`src/rtl/ram_port_arbiter.sv`:
```
// Two-master arbiter for a 1W/1R RAM wrapper: write and read ports
// are each round-robin arbitrated. Optional RAM_ARB_RD_FORWARD_EN.
//
// Ports:
//   clk, reset          : clock, synchronous active-high reset
//   req_m, we_m         : per-master request / write(1) or read(0)
//   addr_m0/1, wdata_m0/1 : per-master address and write data
//   gnt_m               : combinational grant (consumed at posedge)
//   rd_valid_m, rd_data : read return, one cycle after read grant
//   mem_*               : RAM wrapper strobes, addresses, data
//   mem_enable_out/mem_data_out : RAM wrapper read return
module ram_port_arbiter #(
  parameter int DATA_WIDTH = 8,
  parameter int ADDR_WIDTH = 8
) (
  input  logic                  clk,
  input  logic                  reset,
  input  logic [1:0]            req_m,
  input  logic [1:0]            we_m,
  input  logic [ADDR_WIDTH-1:0] addr_m0,
  input  logic [ADDR_WIDTH-1:0] addr_m1,
  input  logic [DATA_WIDTH-1:0] wdata_m0,
  input  logic [DATA_WIDTH-1:0] wdata_m1,
  output logic [1:0]            gnt_m,
  output logic [1:0]            rd_valid_m,
  output logic [DATA_WIDTH-1:0] rd_data,
  output logic                  mem_write_enable,
  output logic                  mem_read_enable,
  output logic [ADDR_WIDTH-1:0] mem_write_address,
  output logic [ADDR_WIDTH-1:0] mem_read_address,
  output logic [DATA_WIDTH-1:0] mem_data_in,
  input  logic                  mem_enable_out,
  input  logic [DATA_WIDTH-1:0] mem_data_out
);

  logic [1:0] wr_cand;
  logic [1:0] rd_cand;
  logic [1:0] wr_gnt;
  logic [1:0] rd_gnt;
  logic       wr_win;
  logic       rd_win;
  logic       wr_pri;
  logic       rd_pri;
  logic       rd_tag;

  // Last issued values, held while the port is idle
  logic [ADDR_WIDTH-1:0] wr_addr_q;
  logic [ADDR_WIDTH-1:0] rd_addr_q;
  logic [DATA_WIDTH-1:0] wr_data_q;

  always_comb begin
    wr_cand = req_m & we_m;
    rd_cand = req_m & ~we_m;
    wr_gnt  = 2'b00;
    rd_gnt  = 2'b00;
    case (wr_cand)
      2'b01:   wr_gnt = 2'b01;
      2'b10:   wr_gnt = 2'b10;
      2'b11:   wr_gnt = wr_pri ? 2'b10 : 2'b01;
      default: wr_gnt = 2'b00;
    endcase
    case (rd_cand)
      2'b01:   rd_gnt = 2'b01;
      2'b10:   rd_gnt = 2'b10;
      2'b11:   rd_gnt = rd_pri ? 2'b10 : 2'b01;
      default: rd_gnt = 2'b00;
    endcase
    if (reset) begin
      wr_gnt = 2'b00;
      rd_gnt = 2'b00;
    end
  end

  assign wr_win = wr_gnt[1];
  assign rd_win = rd_gnt[1];
  assign gnt_m  = wr_gnt | rd_gnt;

  assign mem_write_enable = |wr_gnt;
  assign mem_read_enable  = |rd_gnt;

  always_comb begin
    mem_write_address = wr_addr_q;
    mem_data_in       = wr_data_q;
    mem_read_address  = rd_addr_q;
    if (mem_write_enable) begin
      mem_write_address = wr_win ? addr_m1 : addr_m0;
      mem_data_in       = wr_win ? wdata_m1 : wdata_m0;
    end
    if (mem_read_enable) begin
      mem_read_address = rd_win ? addr_m1 : addr_m0;
    end
  end

  always_ff @(posedge clk) begin
    if (reset) begin
      wr_pri    <= 1'b0;
      rd_pri    <= 1'b0;
      rd_tag    <= 1'b0;
      wr_addr_q <= '0;
      rd_addr_q <= '0;
      wr_data_q <= '0;
    end else begin
      if (mem_write_enable) begin
        wr_pri    <= ~wr_win;
        wr_addr_q <= mem_write_address;
        wr_data_q <= mem_data_in;
      end
      if (mem_read_enable) begin
        rd_pri    <= ~rd_win;
        rd_tag    <= rd_win;
        rd_addr_q <= mem_read_address;
      end
    end
  end

  // Reset masks a read return that was in flight
  always_comb begin
    rd_valid_m = 2'b00;
    if (!reset && mem_enable_out) begin
      rd_valid_m = rd_tag ? 2'b10 : 2'b01;
    end
  end

`ifdef RAM_ARB_RD_FORWARD_EN
  logic                  fwd_hit;
  logic [DATA_WIDTH-1:0] fwd_data;

  // Same-cycle write/read to one address: return the new data
  always_ff @(posedge clk) begin
    if (reset) begin
      fwd_hit  <= 1'b0;
      fwd_data <= '0;
    end else begin
      fwd_hit  <= mem_write_enable && mem_read_enable &&
                  (mem_write_address == mem_read_address);
      fwd_data <= mem_data_in;
    end
  end

  assign rd_data = fwd_hit ? fwd_data : mem_data_out;
`else
  assign rd_data = mem_data_out;
`endif

endmodule

```
`config.mk`:
```
export PLATFORM = asap7
export DESIGN_NAME = ram_port_arbiter
export DESIGN_NICKNAME = d
export VERILOG_FILES = /design/src/rtl/ram_port_arbiter.sv
export SDC_FILE = /design/constraint.sdc
export NUM_CORES = 1
export LEC_CHECK = 0
export BUFFER_PORTS_ARGS = -buffer_cell BUFx4_ASAP7_75t_R
export CAP_MARGIN = 10
export CORE_MARGIN = 2
export CORE_UTILIZATION = 50
export CORNER = BC
export CTS_BUF_LIST = BUFx4_ASAP7_75t_R BUFx8_ASAP7_75t_R BUFx16f_ASAP7_75t_R
export DETAILED_ROUTE_END_ITERATION = 8
export MAX_ROUTING_LAYER = M5
export PLACE_DENSITY = 0.84
export SYNTH_ARGS = -nofsm -noshare
export SYNTH_HDL_FRONTEND = slang
export SYNTH_SLANG_ARGS = --single-unit
```
`constraint.sdc`:
```
# times in ps, capacitances in fF
create_clock -name clk -period 190 [get_ports clk]
set_input_delay 38 -clock clk [delete_from_list [all_inputs] [get_ports clk]]
set_output_delay 38 -clock clk [all_outputs]
set_load 0.5 [all_outputs]
```
==> metrics.md, run 1 <==
| Metric | Value |
|---|---|
| Reg area | `7.888 um2` |
| CP Capture Type | `output port` |
| Multi-input logic area | `roughly 16 um2` |
| Arr. time, crit path | `195 ps` |
| Worst R2R End | `wr_addr_q[4]` |
| Min Tclk post-route | `232.9 ps` |
| DRC Markers | `0` |
| Commonest non-fill, non-tap cell in the layout | `BUFx4` |
| Starting density of the core | `0.5197` |
| Crit-path max cell delay | `46 ps` |
| Leak | `27.26 nW` |
| Vias per std cell | `~6.5` |
| Crit Path Class | `reg -> out` |
| VDD IR max | `just over 5 mV` |
| Maximum clock path buffer count | `2` |
| Drt total wl | `712 um` |
| Initial DRT Pass Iterations | `4` |
| Reg2Reg Setup Slack | `21 ps` |
| M3 wire length | `338 um` |
| Depth of the CTS H-tree | `1` |
| Distinct cells, synth | `30` |
| Post-DP HPWL | `543.4 um` |
| Violated checks | `setup timing` |
| Cell Area, Synth | `about 26 um2` |
| Gp weighted congestion | `0.6152` |
| Core area | `around 50 um2` |
| Fill cell count | `259` |
| Final Power | `0.6190 mW` |
| Share of layout cells above drive strength 1 | `0.6151` |
| Worst Hold End | `wr_data_q[3]` |
| Syn Inst Count | `199` |
| Initial DRC Count | `30` |
| Final Net Count | `352` |
| Wl on M2 | `roughly 260 um` |
| Fin. Hold Viols | `0` |
| CTS tree | `done` |
| Clk root buf | `BUFx4` |
| Final Skew | `1.472 ps` |
| Std cell rows | `26` |
| Final Cycle Share | `1.226` |
| Max-slew violations | `0` |
| Commonest cells after routing, fill and taps aside | `BUFx4 (52), BUFx3 (43), DFFHQNx1 (26)` |
| Hold Path Class | `in -> reg` |
| Worst Setup Start Kind | `flop` |
| WP data required | `152 ps` |
| Vias in the first global route | `2238` |
| Cell area power density | `~16000 nW/um2` |
| Final setup violation count | `26` |
| Clock transition at path regs | `about 24 ps` |
| Post-synthesis sequential area ratio | `0.3005` |
| Worst flop-to-flop path startpoint | `wr_pri` |
| Crit-path cells | `AND3x4 > NOR3x1 > AO22x1 > OR2x2 > BUFx4` |
| Mapped Nets | `between 200 and 250` |
| Crit-path slowest cell | `DFFHQNx1` |
| Die X | `11.24 um` |
| Largest fanout on the critical path | `4` |
| DIE HEIGHT | `around 11 um` |
| Post-DRT Antenna Nets | `0` |
| Die Area | `126.3 um2` |
| Inserted Diodes | `0` |
| Clock Sinks | `27` |
| P&R area growth vs syn | `50.98%` |
| # Max-Cap Violations | `0` |
| Yosys warning count | `1` |
| Buffers on Ports | `a little under 70` |
| Syn avg cell area | `approximately 0.13 um2` |
| Gr usage total | `0.08736` |
| Worst hold start | `wdata_m0[3]` |
| RSZ-0062 raised after global routing | `true` |
| Insertion delay to the later sink of the worst-skew pair | `42 ps` |
| Cts bufs inserted | `3` |
| Worst-Margin Slew | `52.19 ps` |
| Largest net degree at the start of global routing | `19` |
| Reg2Reg Depth | `7` |
| Hold path depth | `3` |
| Hold slack | `~24 ps` |
| Number of synthesized register bits | `27` |
| M4 WL | `about 60 um` |
| Final worst slack | `-42.94 ps` |
| Status | `finished, violations left` |
| Hold_buf cts | `0` |
| Routed wire per std cell | `2.000 um` |
| IO Pins | `85` |
| First-pass GRT wire length | `roughly 1100 um` |
| Rel. slew slack | `0.8369` |
| Congestion Overflow GR | `0` |
| Vias | `2305` |
| Fmax | `4.293 GHz` |
routing by layer:
| layer | up-vias | GRT usage | share of wire |
|---|---|---|---|
| M6 | 0 | - | 0 |
| M1 | 922 | - | - |
| M7 | - | - | 0 |
| M3 | 143 | 0.1374 | 0.47 |
| M5 | 0 | 0.03232 | 0.079 |
| M4 | 61 | 0.01956 | 0.084 |
| M2 | 1179 | 0.1370 | 0.36 |
logic make-up (layout without fill, tap and decap cells):
logic type             after synthesis  count (layout)  share of synthesized area
AOI/OAI and AO/OA                   69              69                     0.3411
and+or+nand+nor                     66              70                     0.2471
DFF                                 27              27                     0.3005
buffers and inverters               37             138                     0.1113
repair_timing:
action | CTS | global route
pin swaps | 17 | 18
setup buffers | 7 | 5
cloned | 4 | 1
setup endpoints to repair | 27 | 28
resized for setup | 23 | 23
power by group:
group          switching, mW  internal (mW)  leakage, nW
clock                 0.0742         0.0855        0.554
combinational         0.0824          0.135         22.3
sequential           0.00925          0.232         4.43
synth_stat cells:
master	n	area, um2
AO21x1	7	0.6124
AOI22x1	1	0.1458
OA31x2	8	1.750
DFFHQNx1	27	7.873
INVx4	1	0.08748
AOI21x1	12	1.400
OR3x1	9	0.7873
AND4x1	1	0.1021
NAND2x1	2	0.1750
OA211x2	2	0.2333
OR2x2	16	1.400
OA21x2	11	1.123
NOR3x2	1	0.2916
AND2x2	1	0.08748
AO22x1	13	1.706
BUFx12f	1	0.2624
BUFx2	15	1.094
AO21x2	9	0.9185
AOI211x1	6	1.050
NOR2x1	13	1.137
BUFx3	1	0.08748
AND5x1	8	0.9331
NAND2x2	1	0.1458
AND3x4	1	0.2041
AND3x1	12	1.050
BUFx4f	1	0.1166
BUFx6f	4	0.5832
INVx6	1	0.1166
NAND3x1	1	0.1604
INVx1	13	0.5686
state kept, by name (all words and copies together) (netlist names):
name / count
wr_pri: 1
rd_pri: 1
rd_tag: 1
rd_addr_q: 8
wr_addr_q: 8
wr_data_q: 8
metrics by stage:
step	utilization	setup TNS (ps)	cells	setup WS (ps)	cell area (um2)
final	0.7846	-979.6	356	-42.94	39.56
after global routing	0.7846	-1110	356	-47.13	39.56
after CTS	0.7634	-982.1	350	-41.81	38.49
after detailed placement	0.7131	-438.4	335	-19.10	35.95
after global placement	0.7131	-421.5	335	-18.84	35.95
after floorplan	-	0	199	6.583	26.20
critical path: cells and delay by family (launching register included):
family | cells | cell delay [ps]
DFF | 1 | 46
and+or+nand+nor | 3 | 63
AOI/OAI and AO/OA | 1 | 24
buffers and inverters | 1 | 18
layout make-up:
type                       instances  share of cell area
clock buffer                       4             0.01585
inverter                          15             0.02138
multi-input combinational        139              0.4161
sequential                        27              0.1994
tap                               52             0.03833
timing repair buffer             119              0.3089
how the worst max path moves through the flow:
stage             start                    to  slack (ps)  cells after the start
2_1_floorplan     reset        mem_data_in[0]           7                      6
3_3_place_gp   req_m[0]  mem_write_address[5]         -19                      6
3_5_place_dp   req_m[0]  mem_write_address[5]         -19                      6
4_1_cts          wr_pri        mem_data_in[0]         -42                      5
5_1_grt          wr_pri        mem_data_in[2]         -47                      5
6_report         wr_pri  mem_write_address[2]         -43                      5
Power figures use the tool's default switching activity.
==> run 2: changes to the inputs <==
--- a/config.mk
+++ b/config.mk
@@ -14,6 +14,7 @@
 export DETAILED_ROUTE_END_ITERATION = 8
 export MAX_ROUTING_LAYER = M5
 export PLACE_DENSITY = 0.84
+export SETUP_SLACK_MARGIN = 20.0
 export SYNTH_ARGS = -nofsm -noshare
 export SYNTH_HDL_FRONTEND = slang
 export SYNTH_SLANG_ARGS = --single-unit
==> run 2 against run 1 <==
Against the previous run: the run still ends with setup timing unresolved; wire length is 14% higher; non-clock buffer count is 7 higher; count of clock-buffer cells in the layout stayed put; via count is 4.5% higher; core utilization is 4.0 points higher; critical path depth stayed put; power is 4.0% higher; clock power hardly changed; sequential share of layout area is 0.97 points lower; cell count is 2.2% higher; first-iteration DRC count is 67% higher; flip-flop and latch count stayed put; critical path type unchanged; critical endpoint is now mem_data_in[1].
==> metrics.md, run 2 (synthesized netlist as in run 1, its figures left out) <==
| Metric | Value |
|---|---|
| Inserted Diodes | `0 (unchanged)` |
| DIE HEIGHT | `11.24 um (unchanged)` |
| Clock Sinks | `27 (unchanged)` |
| RSZ-0062 raised after global routing | `true (unchanged)` |
| Final Net Count | `360 (was 352)` |
| Crit Path Class | `reg -> out (unchanged)` |
| Wl on M2 | `275 um (was 257 um)` |
| Std cell rows | `26 (unchanged)` |
| Hold slack | `23.91 ps (was 24.10 ps)` |
| Status | `finished, violations left (unchanged)` |
| Routed wire per std cell | `2.234 um (was 2.000 um)` |
| Largest net degree at the start of global routing | `19 (unchanged)` |
| Setup crit end | `mem_data_in[1] (was mem_write_address[2])` |
| Drt total wl | `813 um (was 712 um)` |
| Violated checks | `setup timing (unchanged)` |
| # Max-Cap Violations | `0 (unchanged)` |
| Final setup violation count | `26 (unchanged)` |
| Reg power frac | `0.376 (was 0.390)` |
| Fin. Hold Viols | `0 (unchanged)` |
| M3 wire length | `393 um (was 338 um)` |
| Max-slew violations | `0 (unchanged)` |
| M4 WL | `91 um (was 60 um)` |
| Reg2Reg Setup Slack | `20 ps (was 21 ps)` |
| DRC Markers | `0 (unchanged)` |
| Final Skew | `2.358 ps (was 1.472 ps)` |
| Hold Path Class | `in -> reg (unchanged)` |
| Place WS | `-24.06 ps (was -19.10 ps)` |
| Die Area | `126.3 um2 (unchanged)` |
| Commonest cells after routing, fill and taps aside | `BUFx3 (48), BUFx4 (40), DFFHQNx1 (26) (was BUFx4 (52), BUFx3 (43), DFFHQNx1 (26))` |
| Core area | `50.42 um2 (unchanged)` |
| Switch Pwr | `0.1757 mW (was 0.1659 mW)` |
| Comb pwr share | `0.375 (was 0.352)` |
| Vias per std cell | `6.618 (was 6.475)` |
| Cell area power density | `15490 nW/um2 (was 15650 nW/um2)` |
| Rel. slew slack | `0.8263 (was 0.8369)` |
| Maximum clock path buffer count | `2 (unchanged)` |
| CTS tree | `done (unchanged)` |
| Post-DRT Antenna Nets | `0 (unchanged)` |
| Final worst slack | `-44.59 ps (was -42.94 ps)` |
| Cell Int Power | `0.4682 mW (was 0.4530 mW)` |
| P&R area growth vs syn | `58.65% (was 50.98%)` |
| Clock transition at path regs | `22 ps (was 24 ps)` |
| Multi-input logic area | `16.78 um2 (was 16.46 um2)` |
| Largest fanout on the critical path | `8 (was 4)` |
| Initial DRT Pass Iterations | `4 (unchanged)` |
| Sw Share | `0.2728 (was 0.2680)` |
| Gp weighted congestion | `0.6046 (was 0.6152)` |
| Commonest non-fill, non-tap cell in the layout | `BUFx3 (was BUFx4)` |
| Post-DP HPWL | `552.1 um (was 543.4 um)` |
| Final Power | `0.6439 mW (was 0.6190 mW)` |
| Die X | `11.24 um (unchanged)` |
| Insertion delay to the later sink of the worst-skew pair | `42 ps (about the same)` |
| VDD IR max | `6.057 mV (was 5.049 mV)` |
| Vias in the first global route | `2352 (was 2238)` |
| WP data required | `152 ps (about the same)` |
| CP Capture Type | `output port (unchanged)` |
| Largest registers | `rd_addr_q x8, wr_addr_q x8, wr_data_q x8 (unchanged)` |
| Arr. time, crit path | `197 ps (was 195 ps)` |
| Starting density of the core | `0.5197 (unchanged)` |
| Share of layout cells above drive strength 1 | `0.6603 (was 0.6151)` |
| IO Pins | `85 (unchanged)` |
| Cts bufs inserted | `3 (unchanged)` |
| Crit path launch | `wr_pri (unchanged)` |
| Reg area | `7.888 um2 (unchanged)` |
| Gr usage total | `0.09311 (was 0.08736)` |
| Worst R2R End | `wr_addr_q[4] (unchanged)` |
| Clk root buf | `BUFx4 (unchanged)` |
| Congestion Overflow GR | `0 (unchanged)` |
| Initial DRC Count | `50 (was 30)` |
| Worst-Margin Slew | `55.59 ps (was 52.19 ps)` |
| Depth of the CTS H-tree | `1 (unchanged)` |
| Fmax | `4.263 GHz (was 4.293 GHz)` |
| First-pass GRT wire length | `1134 um (was 1074 um)` |
| Reg2Reg Depth | `6 (was 7)` |
| Min Tclk post-route | `234.6 ps (was 232.9 ps)` |
| Fill cell count | `207 (was 259)` |
| Buffers on Ports | `68 (unchanged)` |
| Worst flop-to-flop path startpoint | `wr_pri (unchanged)` |
| Leak | `29.63 nW (was 27.26 nW)` |
| Vias | `2409 (was 2305)` |
| Clock Power Share | `0.249 (was 0.258)` |
| Final Cycle Share | `1.235 (was 1.226)` |
| Worst Setup Start Kind | `flop (unchanged)` |
==> run 2: area by class of cell <==
cell class              count  area share
clock buffers               4     0.01508
inverters                  15     0.02105
multi-input cells         139      0.4037
flip-flops and latches     27      0.1898
well taps                  52     0.03648
repair buffers            126      0.3318
repair inverters            1    0.002105
==> run 2: worst min path at each step <==
stage,start,endpoint,depth (start not counted)
2_1_floorplan,wr_addr_q[4],wr_addr_q[4],1
5_1_grt,wdata_m0[3],wr_data_q[3],3
6_report,wdata_m0[3],wr_data_q[3],3
3_3_place_gp,wr_addr_q[7],wr_addr_q[7],1
4_1_cts,wdata_m0[3],wr_data_q[3],3
3_5_place_dp,wr_addr_q[7],wr_addr_q[7],1
==> run 2: worst max-delay path, stage by stage, from the launching register on <==
cell      delay (ps)
DFFHQNx1          47
AND3x4            31
NOR3x2            20
AO22x2            26
OR2x2             18
BUFx6f            12
==> run 2: through the flow <==
stage               cells  TNS [ps]  utilization  area (um2)
floorplan             199         0            -       26.54
detailed placement    337    -518.2       0.7204       36.32
CTS                   354    -917.8       0.7825       39.45
global placement      337    -487.1       0.7204       36.32
finish                364     -1010       0.8245       41.57
global route          364     -1111       0.8245       41.57
==> run 2: power groups by stage <==
stage	clock, mW	combinational (mW)	sequential, mW
after CTS	0.159	0.220	0.241
final	0.160	0.242	0.242
after global routing	0.164	0.250	0.243
after floorplan	0	0.110	0.248
after global placement	0	0.194	0.249
after detailed placement	0	0.196	0.249
==> run 2: what timing repair did <==
item | CTS | global route
gates resized for setup | 44 | 31
endpoints found under the setup margin | 28 | 28
pin swaps | 13 | 26
gates cloned | 4 | 2
setup buffers | 9 | 8
hold buffers | 0 | 0
==> run 2: per-layer routing <==
metal	global-route usage	vias up	share of wire
M2	0.1420	1243	0.34
M6	-	0	0
M7	-	-	0
M3	0.1450	170	0.48
M1	-	938	-
M4	0.03143	58	0.11
M5	0.03034	0	0.066
==> run 3: changes to the inputs <==
--- a/config.mk
+++ b/config.mk
@@ -5,15 +5,16 @@
 export SDC_FILE = /design/constraint.sdc
 export NUM_CORES = 1
 export LEC_CHECK = 0
-export BUFFER_PORTS_ARGS = -buffer_cell BUFx4_ASAP7_75t_R
 export CAP_MARGIN = 10
+export CORE_ASPECT_RATIO = 0.75
 export CORE_MARGIN = 2
 export CORE_UTILIZATION = 50
 export CORNER = BC
 export CTS_BUF_LIST = BUFx4_ASAP7_75t_R BUFx8_ASAP7_75t_R BUFx16f_ASAP7_75t_R
 export DETAILED_ROUTE_END_ITERATION = 8
+export DONT_BUFFER_PORTS = 1
 export MAX_ROUTING_LAYER = M5
-export PLACE_DENSITY = 0.84
+export PLACE_DENSITY = 0.7
 export SETUP_SLACK_MARGIN = 20.0
 export SYNTH_ARGS = -nofsm -noshare
 export SYNTH_HDL_FRONTEND = slang
==> run 3 against run 2 <==
Against the previous run: the run still ends with setup timing unresolved; core utilization shrank 22 points; sequential share of layout area grew 7.8 points; via count shrank 18%; register-to-register slack gained 15 ps; non-clock buffer count shrank 105; count of clock-buffer cells in the layout is the same; largest power group unchanged.
==> metrics.md, run 3 (synthesized netlist as in run 1, its figures left out) <==
| Metric | Value |
|---|---|
| Hold path depth | `2 (was 3)` |
| Drt total wl | `693 um (was 813 um)` |
| Place WS | `9.244 ps (was -24.06 ps)` |
| Placement Cell Area | `26.03 um2 (was 36.32 um2)` |
| Largest net degree at the start of global routing | `24 (was 19)` |
| Die X | `12.36 um (was 11.24 um)` |
| Worst flop-to-flop path startpoint | `wr_pri (unchanged)` |
| Final worst slack | `-25.98 ps (was -44.59 ps)` |
| Die Area | `126.9 um2 (was 126.3 um2)` |
| Post-DP HPWL | `498.9 um (was 552.1 um)` |
| Initial DRT Pass Iterations | `2 (was 4)` |
| CP Capture Type | `output port (unchanged)` |
| Setup crit end | `mem_data_in[1] (unchanged)` |
| Final Power | `0.4786 mW (was 0.6439 mW)` |
| Min Tclk post-route | `216.0 ps (was 234.6 ps)` |
| Multi-input logic area | `17.10 um2 (was 16.78 um2)` |
| Crit Path Class | `reg -> out (unchanged)` |
| Fin. Hold Viols | `0 (unchanged)` |
| Cts bufs inserted | `3 (unchanged)` |
| Commonest cells after routing, fill and taps aside | `DFFHQNx1 (26), BUFx3 (17), OR2x2 (16) (was BUFx3 (48), BUFx4 (40), DFFHQNx1 (26))` |
| Std cell rows | `22 (was 26)` |
| Clock transition at path regs | `21 ps (was 22 ps)` |
| RSZ-0062 raised after global routing | `true (unchanged)` |
| VDD IR max | `5.431 mV (was 6.057 mV)` |
| Violated checks | `setup timing (unchanged)` |
| Dpl cells | `226 (was 337)` |
| Arr. time, crit path | `178 ps (was 197 ps)` |
| Design Area, Final | `29.45 um2 (was 41.57 um2)` |
| Commonest non-fill, non-tap cell in the layout | `DFFHQNx1 (was BUFx3)` |
| GR Layer Usage M4 | `0.03972 (was 0.03143)` |
| Final Cycle Share | `1.137 (was 1.235)` |
| WP data required | `152 ps (about the same)` |
| Worst Setup Start Kind | `flop (unchanged)` |
| Worst-Margin Slew | `50.79 ps (was 55.59 ps)` |
| Cell area power density | `16250 nW/um2 (was 15490 nW/um2)` |
| Rel. slew slack | `0.8413 (was 0.8263)` |
| Leak | `19.09 nW (was 29.63 nW)` |
| Congestion Overflow GR | `0 (unchanged)` |
| Core area | `49.08 um2 (was 50.42 um2)` |
| Inserted Diodes | `0 (unchanged)` |
| DIE HEIGHT | `10.27 um (was 11.24 um)` |
| Starting density of the core | `0.5339 (was 0.5197)` |
| CTS tree | `done (unchanged)` |
| Depth of the CTS H-tree | `1 (unchanged)` |
| Final Net Count | `255 (was 360)` |
| GR Util M3 | `0.1209 (was 0.1450)` |
| Busiest layer in global routing | `M2 (was M3)` |
| Share of layout cells above drive strength 1 | `0.4734 (was 0.6603)` |
| Fmax | `4.630 GHz (was 4.263 GHz)` |
| Crit path launch | `wr_pri (unchanged)` |
| Initial DRC Count | `55 (was 50)` |
| Reg area | `7.888 um2 (unchanged)` |
| P&R area growth vs syn | `12.41% (was 58.65%)` |
| Reg2Reg Depth | `5 (was 6)` |
| Worst R2R End | `wr_addr_q[4] (unchanged)` |
| M2 GRT Util | `0.1278 (was 0.1420)` |
| Max-slew violations | `0 (unchanged)` |
| First-pass GRT wire length | `1035 um (was 1134 um)` |
| Buffers on Ports | `0 (was 68)` |
| Hold slack | `5.132 ps (was 23.91 ps)` |
| Largest registers | `rd_addr_q x8, wr_addr_q x8, wr_data_q x8 (unchanged)` |
| Non-Filler Instances | `251 (was 364)` |
| Reg2Reg Setup Slack | `35 ps (was 20 ps)` |
| Vias | `1967 (was 2409)` |
| Final setup violation count | `26 (unchanged)` |
| DRC Markers | `0 (unchanged)` |
| Gr usage total | `0.08385 (was 0.09311)` |
| Final core occ | `0.6001 (was 0.8245)` |
| Fill cell count | `263 (was 207)` |
| Largest fanout on the critical path | `8 (unchanged)` |
| Clk root buf | `BUFx4 (unchanged)` |
| Post-DRT Antenna Nets | `0 (unchanged)` |
| Clock Sinks | `27 (unchanged)` |
| # Max-Cap Violations | `0 (unchanged)` |
| Routed wire per std cell | `2.761 um (was 2.234 um)` |
| IO Pins | `85 (unchanged)` |
| Hold Path Class | `in -> reg (unchanged)` |
| Insertion delay to the later sink of the worst-skew pair | `40 ps (was 42 ps)` |
| Gp weighted congestion | `0.6152 (was 0.6046)` |
| Maximum clock path buffer count | `2 (unchanged)` |
| Status | `finished, violations left (unchanged)` |
| Final Skew | `2.019 ps (was 2.358 ps)` |
| Worst hold start | `addr_m1[7] (was wdata_m0[3])` |
| Vias per std cell | `7.837 (was 6.618)` |
| Vias in the first global route | `1866 (was 2352)` |
| Final setup TNS | `-561.5 ps (was -1010 ps)` |
[run 3: cell count changes in the layout (fill, tap and decap cells not counted), moves of 2 or more]
| cell | before | now |
|---|---|---|
| BUFx3 | 48 | 17 |
| BUFx4f | 15 | 0 |
| BUFx6f | 22 | 3 |
| BUFx4 | 40 | 4 |
| AND5x2 | 0 | 2 |
| AND5x1 | 8 | 6 |
| INVx1 | 10 | 13 |
| BUFx12f | 3 | 0 |
[run 3: cell type report]
type / count / area share
Clock buffer: 4 / 0.01386
Inverter: 15 / 0.02624
Multi-Input combinational cell: 140 / 0.5807
Sequential cell: 27 / 0.2678
Tap cell: 44 / 0.04356
Timing Repair Buffer: 21 / 0.06782
[run 3: worst min path at each step]
stage	end
CTS	wr_addr_q[7]
floorplan	wr_addr_q[4]
global placement	rd_pri
global route	wr_addr_q[7]
finish	wr_addr_q[7]
detailed placement	rd_pri
[run 3: repair_timing]
| action | in CTS | in global routing |
|---|---|---|
| pin swaps | 15 | 10 |
| setup buffers | 9 | 6 |
| setup endpoints to repair | 26 | 27 |
| gates resized for setup | 8 | 5 |
| endpoints found under the hold margin | 4 | 0 |
| hold buffers | 1 | 0 |
| gates cloned | 5 | 0 |
[run 3: where the power goes]
part           internal [mW]  switching [mW]
Clock                 0.0507          0.0653
Combinational         0.0635          0.0583
Sequential             0.232         0.00843
Total                  0.347           0.132
[run 3: routing by layer]
metal  routed length (um)  vias to the layer above
M1                      -                      731
M2                    233                     1010
M3                    306                      171
M4                     99                       55
M5                     54                        0
M6                      0                        0
M7                      0                        -
[run 3: worst max-delay path, stage by stage (launching register included)]
cell and delay [ps]:
DFFHQNx1 44, AND3x4 29, NOR3x2 20, AO22x2 25, OR2x2 16
